**src/rtl/instr_loader.sv**
```systemverilog
// Boot loader: takes a little-endian byte stream (word count N, then N words),
// writes each word into instruction memory, sends one ack byte, then holds done.
module instr_loader #(
  parameter int         DEPTH    = 32768,
  parameter logic [7:0] ACK_BYTE = 8'hAA
) (
  input  logic        clk,
  input  logic        rst,
  input  logic        rx_valid,
  input  logic [7:0]  rx_data,
  output logic        rx_ready,
  output logic        we,
  output logic [31:0] waddr,
  output logic [31:0] wdata,
  output logic        tx_valid,
  output logic [7:0]  tx_data,
  input  logic        tx_ready,
  output logic        done,
  output logic        overflow
);

  // LAST is the write-pulse cycle of the final word: no byte is taken there,
  // so nothing past the program can be swallowed before the ack goes out.
  typedef enum logic [2:0] {LEN, DATA, LAST, ACK, DONE} state_t;

  state_t      state;
  logic [1:0]  bidx;
  logic [31:0] word_idx;
  logic [31:0] n;
  logic [31:0] asm_w;
  logic        hs;
  logic [31:0] word;

  assign hs      = rx_valid && rx_ready;
  assign word    = {rx_data, asm_w[31:8]};
  assign tx_data = ACK_BYTE;

  always_ff @(posedge clk) begin
    if (rst) begin
      state    <= LEN;
      bidx     <= 2'd0;
      word_idx <= 32'd0;
      n        <= 32'd0;
      asm_w    <= 32'd0;
      rx_ready <= 1'b0;
      we       <= 1'b0;
      waddr    <= 32'd0;
      wdata    <= 32'd0;
      tx_valid <= 1'b0;
      done     <= 1'b0;
      overflow <= 1'b0;
    end else begin
      we <= 1'b0;
      case (state)
        LEN: begin
          rx_ready <= 1'b1;
          if (hs) begin
            asm_w <= word;
            bidx  <= bidx + 2'd1;
            if (bidx == 2'd3) begin
              n        <= word;
              word_idx <= 32'd0;
              overflow <= overflow | (word > 32'(DEPTH));
              if (word == 32'd0) begin
                state    <= ACK;
                rx_ready <= 1'b0;
                tx_valid <= 1'b1;
              end else begin
                state <= DATA;
              end
            end
          end
        end
        DATA: begin
          if (hs) begin
            asm_w <= word;
            bidx  <= bidx + 2'd1;
            if (bidx == 2'd3) begin
              // words past capacity are still counted, just not written
              we       <= (word_idx < 32'(DEPTH));
              waddr    <= {word_idx[29:0], 2'b00};
              wdata    <= word;
              word_idx <= word_idx + 32'd1;
              if (word_idx + 32'd1 == n) begin
                state    <= LAST;
                rx_ready <= 1'b0;
              end
            end
          end
        end
        LAST: begin
          state    <= ACK;
          tx_valid <= 1'b1;
        end
        ACK: begin
          if (tx_ready) begin
            state    <= DONE;
            tx_valid <= 1'b0;
            done     <= 1'b1;
          end
        end
        default: begin
          rx_ready <= 1'b0;
          tx_valid <= 1'b0;
        end
      endcase
    end
  end

endmodule

```
**config.mk**
```make
export PLATFORM = asap7
export DESIGN_NAME = instr_loader
export DESIGN_NICKNAME = d
export VERILOG_FILES = /design/src/rtl/instr_loader.sv
export SDC_FILE = /design/constraint.sdc
export NUM_CORES = 1
export LEC_CHECK = 0
export BUFFER_PORTS_ARGS = -buffer_cell BUFx2_ASAP7_75t_R
export CAP_MARGIN = 20
export CORE_MARGIN = 1.2
export CORE_UTILIZATION = 41
export CORNER = TC
export DETAILED_ROUTE_END_ITERATION = 8
export GPL_TIMING_DRIVEN = 0
export HOLD_SLACK_MARGIN = 3.0
export PLACE_DENSITY = 0.59
export SLEW_MARGIN = 0
export SYNTH_ARGS = -nofsm -noshare
export SYNTH_HDL_FRONTEND = slang
export SYNTH_SLANG_ARGS = --single-unit
```
**constraint.sdc**
```tcl
# times in ps, capacitances in fF
create_clock -name clk -period 570 [get_ports clk]
set_input_delay 114 -clock clk [delete_from_list [all_inputs] [get_ports clk]]
set_output_delay 114 -clock clk [all_outputs]
set_load 2 [all_outputs]
```
==> impl_metrics.json, run 1 <==
{
  "status": "finished, final reports clean",
  "maxSlewHeadroom_pct": 76.7,
  "rsz0062_at_grt": "false",
  "power.switching_w": 0.000215,
  "ys_ff_latch": 160,
  "synthArstFlopShare_pct": 0,
  "combPwrFrac_pct": 12.0,
  "skew_ps": 6.81,
  "die_h_um": 19.1,
  "htree_levels": 4,
  "postCtsSetupBuffers": 0,
  "cp_cell_sequence": "BUFx6f > OR5x1 > OR4x1 > BUFx6f > OR5x1 > XNOR2x2 > AND5x1 > AND5x1 > AND5x1 > OR2x2 > AND4x2",
  "yosysUniqueCellTypes": 43,
  "path_depth": 11,
  "ir_drop_uv": 2200,
  "critPathRequiredTime_ps": 640,
  "critPathCapture": "state[1]",
  "clockBufferDepth": 2,
  "worstPathArrival_ps": 591,
  "place_inst": 1089,
  "gp_congestion": 0.620,
  "grt_pass1_wl_um": 4010,
  "ant_nets": 0,
  "core-area_um2": 275,
  "routedWlPerCell_um": 2.40,
  "yosysWarnings": 1,
  "syn2layout_area_growth_pct": 14.2,
  "fmax_mhz": 1920,
  "detail_route.wirelength_um": 2690,
  "overflow": 0,
  "cp-start-kind": "flip-flop",
  "final_common_cell": "DFFHQNx1",
  "cts_tree": "done",
  "clock_sinks": 160,
  "power.share.sequential_pct": 45.2,
  "critPathMaxFanout": 9,
  "internal_power_w": 0.000590,
  "crit_buf_inv": 2,
  "cp-startpoint": "word_idx[5]",
  "synthCells": 881,
  "ctsResizeCount": 0,
  "numCtsBuffers": 17,
  "swShare_pct": 26.7,
  "port_buffers": 78,
  "pwr_density_cell_nw_per_um2": 6140,
  "vias_per_cell": 7.28,
  "cp_slowest_cell": "OR5x1",
  "rows": 61,
  "vias": 8158,
  "slowest_delay_ps": 61,
  "postSynthAreaPerCell_um2": 0.130,
  "reg2regPathDepth": 11,
  "wl_m3_um": 1270,
  "finalCritPeriodShare_pct": 91.4,
  "worstSetupEndpointType": "flip-flop",
  "hold_buffers": 0,
  "synth_seq_area_share_pct": 40.7,
  "mostFrequentLayoutCells": "DFFHQNx1 (160), BUFx2 (151), INVx1 (123)",
  "slew_violations": 0,
  "grt_pass1_vias": 7245,
  "drt-pass1-iter-count": 4,
  "criticalPathCategory": "flip-flop to flip-flop",
  "insertion_delay_ps": 87,
  "drive_gt1_share_pct": 41.7,
  "antenna_cells": 0,
  "netlist_area_um2": 115,
  "leakage_nw": 135,
  "stdcell_count": 1121,
  "r2r-start": "word_idx[5]",
  "first_iter_violations": 226,
  "root_buffer": "BUFx4",
  "wl_m2_um": 1160,
  "grt_max_degree": 17,
  "cap_violations": 0,
  "ioPinCount": 89,
  "synth_top_flop_cell": "DFFHQNx1",
  "finalSetupViolCount": 0,
  "start_util_pct": 41.8,
  "cp_common_cell": "AND5x1",
  "nets": 998,
  "r2r_end": "state[1]",
  "die_x_um": 19.1,
  "grt_use_total_pct": 8.83,
  "fp.dieArea_um2": 366,
  "cts.clk_slew.worst_paths_ps": 17,
  "hold_viol": 0,
  "rrSetupSlack_ps": 49,
  "dpl.hpwl_um": 2050,
  "min_path_type": "flip-flop to flip-flop",
  "wl_m4_um": 177,
  "drc": 0,
  "crit_family": "simple AND/OR/NAND/NOR gates",
  "setup_tns_ps": 0,
  "worst_pin_slew_ps": 74.5,
  "min_period_ps": 521,
  "power_frac_clock_pct": 42.8
}
cells in the mapped netlist (all sizes together) (2+ instances only):
cell | n | share of area, %
OAI21 | 12 | 1.2
AOI211 | 4 | 0.61
AOI21 | 9 | 0.91
NOR2 | 17 | 1.3
DFFHQN | 160 | 41
AO21 | 25 | 1.9
AND2 | 10 | 0.76
OA21 | 20 | 1.8
AND4 | 13 | 1.2
INV | 124 | 4.8
NOR3 | 2 | 0.28
NAND2 | 96 | 7.3
OR3 | 50 | 3.9
NAND3 | 3 | 0.53
BUF | 84 | 5.8
OA211 | 119 | 12
AND3 | 13 | 0.99
AND5 | 10 | 1.2
OR2 | 13 | 1.1
XNOR2 | 36 | 5.0
OR5 | 8 | 0.81
AO32 | 8 | 0.81
OAI22 | 10 | 1.3
OR4 | 17 | 1.6
XOR2 | 12 | 1.7
logic make-up (layout without fill, tap and decap cells):
group	Yosys count	in the layout	share of synthesized area, %
and+or+nand+nor	252	252	20.9
AOI/OAI and AO/OA	211	211	21.1
buffers and inverters	208	318	10.6
DFF	160	160	40.7
xor gates and xnor gates	48	48	6.71
other	2	10	0.0762
through the flow:
| stage | total power, W | worst slack [ps] | cell area [um2] | util, % | hold slack, ps |
|---|---|---|---|---|---|
| after global placement | 0.000471 | 53.1 | 124 | 45.2 | 53.7 |
| after detailed placement | 0.000471 | 54.6 | 124 | 45.2 | 54.1 |
| after CTS | 0.000807 | 52.0 | 131 | 47.7 | 54.0 |
| final | 0.000805 | 49.0 | 131 | 47.7 | 53.5 |
| after floorplan | 0.000451 | 83.7 | 115 | - | 52.0 |
| after global routing | 0.000821 | 41.2 | 131 | 47.7 | 55.5 |
area by class of cell:
type                       count  area, um2
buffer                        84       6.66
multi-input combinational    511       55.9
sequential                   160       46.7
tap                          122       3.56
tie                           10      0.437
timing repair buffer          78       5.69
fill                        1456        144
inverter                     124       5.47
clock buffer                  24       5.18
clock inverter                 8       1.53
registers in the layout, summed over array words and instances (netlist names):
signal	flops
n	32
wdata	32
word_idx	32
waddr	30
asm_w	24
state	3
bidx	2
done	1
overflow	1
rx_ready	1
tx_valid	1
we	1
power by group through the flow:
| stage | registers (W) | logic [W] | clock network (W) |
|---|---|---|---|
| 2_1_floorplan | 0.000372 | 0.0000789 | 0 |
| 4_1_cts | 0.000364 | 0.0000966 | 0.000347 |
| 5_1_grt | 0.000363 | 0.000101 | 0.000357 |
| 3_3_place_gp | 0.000375 | 0.0000959 | 0 |
| 6_report | 0.000363 | 0.0000966 | 0.000345 |
| 3_5_place_dp | 0.000375 | 0.0000962 | 0 |
how the worst min path moves through the flow:
stage               startpoint  endpoint  cells after the start
floorplan                 done      done                      1
global placement          done      done                      1
detailed placement        done      done                      1
CTS                       done      done                      1
global route              done      done                      1
finish                    done      done                      1
worst reg2reg max path: cells and delay by family, from the launching register on:
family,cells,stage delay [ps]
XOR/XNOR,1,36
AND/OR/NAND/NOR,8,367
flip-flops,1,53
buffers and inverters,2,50
per-layer routing:
metal | share of wire [%] | vias to the layer above | global-route usage, %
M1 | - | 3192 | -
M3 | 47 | 404 | 17.6
M7 | 0 | - | 0
M4 | 6.6 | 93 | 2.30
M6 | 0 | 0 | 0
M5 | 3.2 | 0 | 2.20
M2 | 43 | 4469 | 20.9
Power figures use the tool's default switching activity.
==> run 2: changes to the inputs <==
--- a/config.mk
+++ b/config.mk
@@ -13,7 +13,7 @@
 export DETAILED_ROUTE_END_ITERATION = 8
 export GPL_TIMING_DRIVEN = 0
 export HOLD_SLACK_MARGIN = 3.0
-export PLACE_DENSITY = 0.59
+export PLACE_DENSITY = 0.69
 export SLEW_MARGIN = 0
 export SYNTH_ARGS = -nofsm -noshare
 export SYNTH_HDL_FRONTEND = slang
==> constraint.sdc (replaced) <==
# times in ps, capacitances in fF
create_clock -name clk -period 570 [get_ports clk]
set_input_delay 114 -clock clk [delete_from_list [all_inputs] [get_ports clk]]
set_output_delay 114 -clock clk [all_outputs]
set_load 0.5 [all_outputs]
==> run 2 against run 1 <==
- largest cell class unchanged
- core utilization is 0.38 points lower
- critical endpoint unchanged
- maximum frequency is 0.32% higher
- wire length is 3.9% lower
- global-route usage is 0.28 points lower
- register-to-register slack better by 2 ps
- die area stayed put
- critical path depth stayed put
- combinational power is 2% lower
==> impl_metrics.json, run 2 (synthesis results as in run 1) <==
{
  "status": "finished, final reports clean",
  "antenna_cells": 0,
  "dpl.hpwl_um": 2000,
  "criticalPathCategory": "flip-flop to flip-flop",
  "root_buffer": "BUFx4",
  "power.share.sequential_pct": 46.6,
  "cts.clk_slew.worst_paths_ps": 19,
  "hold_buffers": 0,
  "reg_top3": "n: 32 flops, wdata: 32 flops, word_idx: 32 flops",
  "drc": 0,
  "syn2layout_area_growth_pct": 13.3,
  "power_frac_clock_pct": 41.2,
  "rsz0062_at_grt": "false",
  "cts_tree": "done",
  "final_common_cell": "DFFHQNx1",
  "power.switching_w": 0.000211,
  "worst_pin_slew_ps": 72.7,
  "gp_congestion": 0.625,
  "internal_power_w": 0.000569,
  "drive_gt1_share_pct": 41.7,
  "routedWlPerCell_um": 2.31,
  "core-area_um2": 275,
  "hold_viol": 0,
  "die_h_um": 19.1,
  "port_buffers": 78,
  "finalCritPeriodShare_pct": 91.1,
  "pwr_density_cell_nw_per_um2": 6000,
  "cp-start-kind": "flip-flop",
  "rows": 61,
  "fin_area_um2": 130,
  "worstPathArrival_ps": 591,
  "cap_violations": 0,
  "grt_max_degree": 17,
  "place_area_um2": 124,
  "vias_per_cell": 7.26,
  "slew_violations": 0,
  "htree_levels": 4,
  "worstSetupEndpointType": "flip-flop",
  "clock_sinks": 160,
  "swShare_pct": 27.1,
  "combPwrFrac_pct": 12.2,
  "critPathCapture": "state[1]",
  "fp.dieArea_um2": 366,
  "min_path_type": "flip-flop to flip-flop",
  "vias": 8142,
  "ctsResizeCount": 0,
  "grt_pass1_wl_um": 3930,
  "insertion_delay_ps": 88,
  "ir_drop_uv": 2580,
  "drt-pass1-iter-count": 4,
  "r2r-start": "word_idx[5]",
  "ant_nets": 0,
  "die_x_um": 19.1,
  "finalSetupViolCount": 0,
  "grt_pass1_vias": 7209,
  "grt_use_total_pct": 8.55,
  "ioPinCount": 89,
  "detail_route.wirelength_um": 2590,
  "rrSetupSlack_ps": 51,
  "setup_tns_ps": 0,
  "clockBufferDepth": 2,
  "numCtsBuffers": 17,
  "first_iter_violations": 318,
  "min_period_ps": 519,
  "leakage_nw": 135,
  "mostFrequentLayoutCells": "DFFHQNx1 (160), BUFx2 (151), INVx1 (123)",
  "reg2regPathDepth": 11,
  "final_core_util_pct": 47.3,
  "maxSlewHeadroom_pct": 77.3,
  "nets": 998,
  "start_util_pct": 41.8,
  "critPathRequiredTime_ps": 641,
  "r2r_end": "state[1]",
  "postCtsSetupBuffers": 0,
  "skew_ps": 6.62,
  "critPathMaxFanout": 9,
  "overflow": 0,
  "fmax_mhz": 1930,
  "cp-startpoint": "word_idx[5]"
}
-- run 2: cell count changes in the layout (fill, tap and decap cells not counted) --
cell	delta
INVx8	+1
BUFx10	-1
CKINVDCx6p67	-2
CKINVDCx5p33	-1
INVx5	-1
INVx6	+4
BUFx24	-1
BUFx4f	+1
-- run 2: worst min path at each step --
stage               startpoint         to  cells after the start
floorplan                 done       done                      1
global placement          done       done                      1
detailed placement        done       done                      1
CTS                       done       done                      1
global route        rx_data[7]  wdata[31]                      2
finish                    done       done                      1
-- run 2: power groups by stage --
| stage | clock network (W) | registers [W] | logic [W] |
|---|---|---|---|
| final | 0.000322 | 0.000364 | 0.0000950 |
| after global placement | 0 | 0.000375 | 0.0000930 |
| after global routing | 0.000333 | 0.000363 | 0.0000991 |
| after detailed placement | 0 | 0.000375 | 0.0000940 |
| after floorplan | 0 | 0.000372 | 0.0000776 |
| after CTS | 0.000323 | 0.000364 | 0.0000943 |
-- run 2: routing by layer --
| layer | wire, um | vias to the layer above | share of wire (%) | track usage, % |
|---|---|---|---|---|
| M4 | 197 | 85 | 7.6 | 2.29 |
| M1 | - | 3192 | - | - |
| M3 | 1230 | 461 | 47 | 16.8 |
| M7 | 0 | - | 0 | 0 |
| M5 | 80 | 3 | 3.1 | 2.47 |
| M2 | 1080 | 4401 | 42 | 20.2 |
| M6 | 2 | 0 | 0.077 | 0 |
-- run 2: worst max-delay path, stage by stage, from the launching register on --
cell,delay [ps]
DFFHQNx1,53
BUFx6f,26
OR5x1,61
OR4x1,46
BUFx6f,25
OR5x1,60
XNOR2x2,36
AND5x1,38
AND5x1,44
AND5x1,50
OR2x2,27
AND4x2,34
-- run 2: area by class of cell --
class | count | area [um2]
Sequential cell | 160 | 46.7
Fill cell | 1369 | 145
Multi-Input combinational cell | 511 | 55.9
Tie cell | 10 | 0.437
Buffer | 84 | 6.66
Timing Repair Buffer | 78 | 5.69
Tap cell | 122 | 3.56
Inverter | 124 | 5.47
Clock buffer | 23 | 4.65
Clock inverter | 9 | 1.02
-- run 2: metrics by stage --
stage	power, W	hold WS (ps)	setup WS (ps)	instances
after floorplan	0.000450	52.0	83.7	889
after global placement	0.000468	53.6	55.8	1089
after detailed placement	0.000469	54.4	55.0	1089
after CTS	0.000781	54.4	54.5	1121
after global routing	0.000795	52.9	41.1	1121
final	0.000781	53.5	50.6	1121
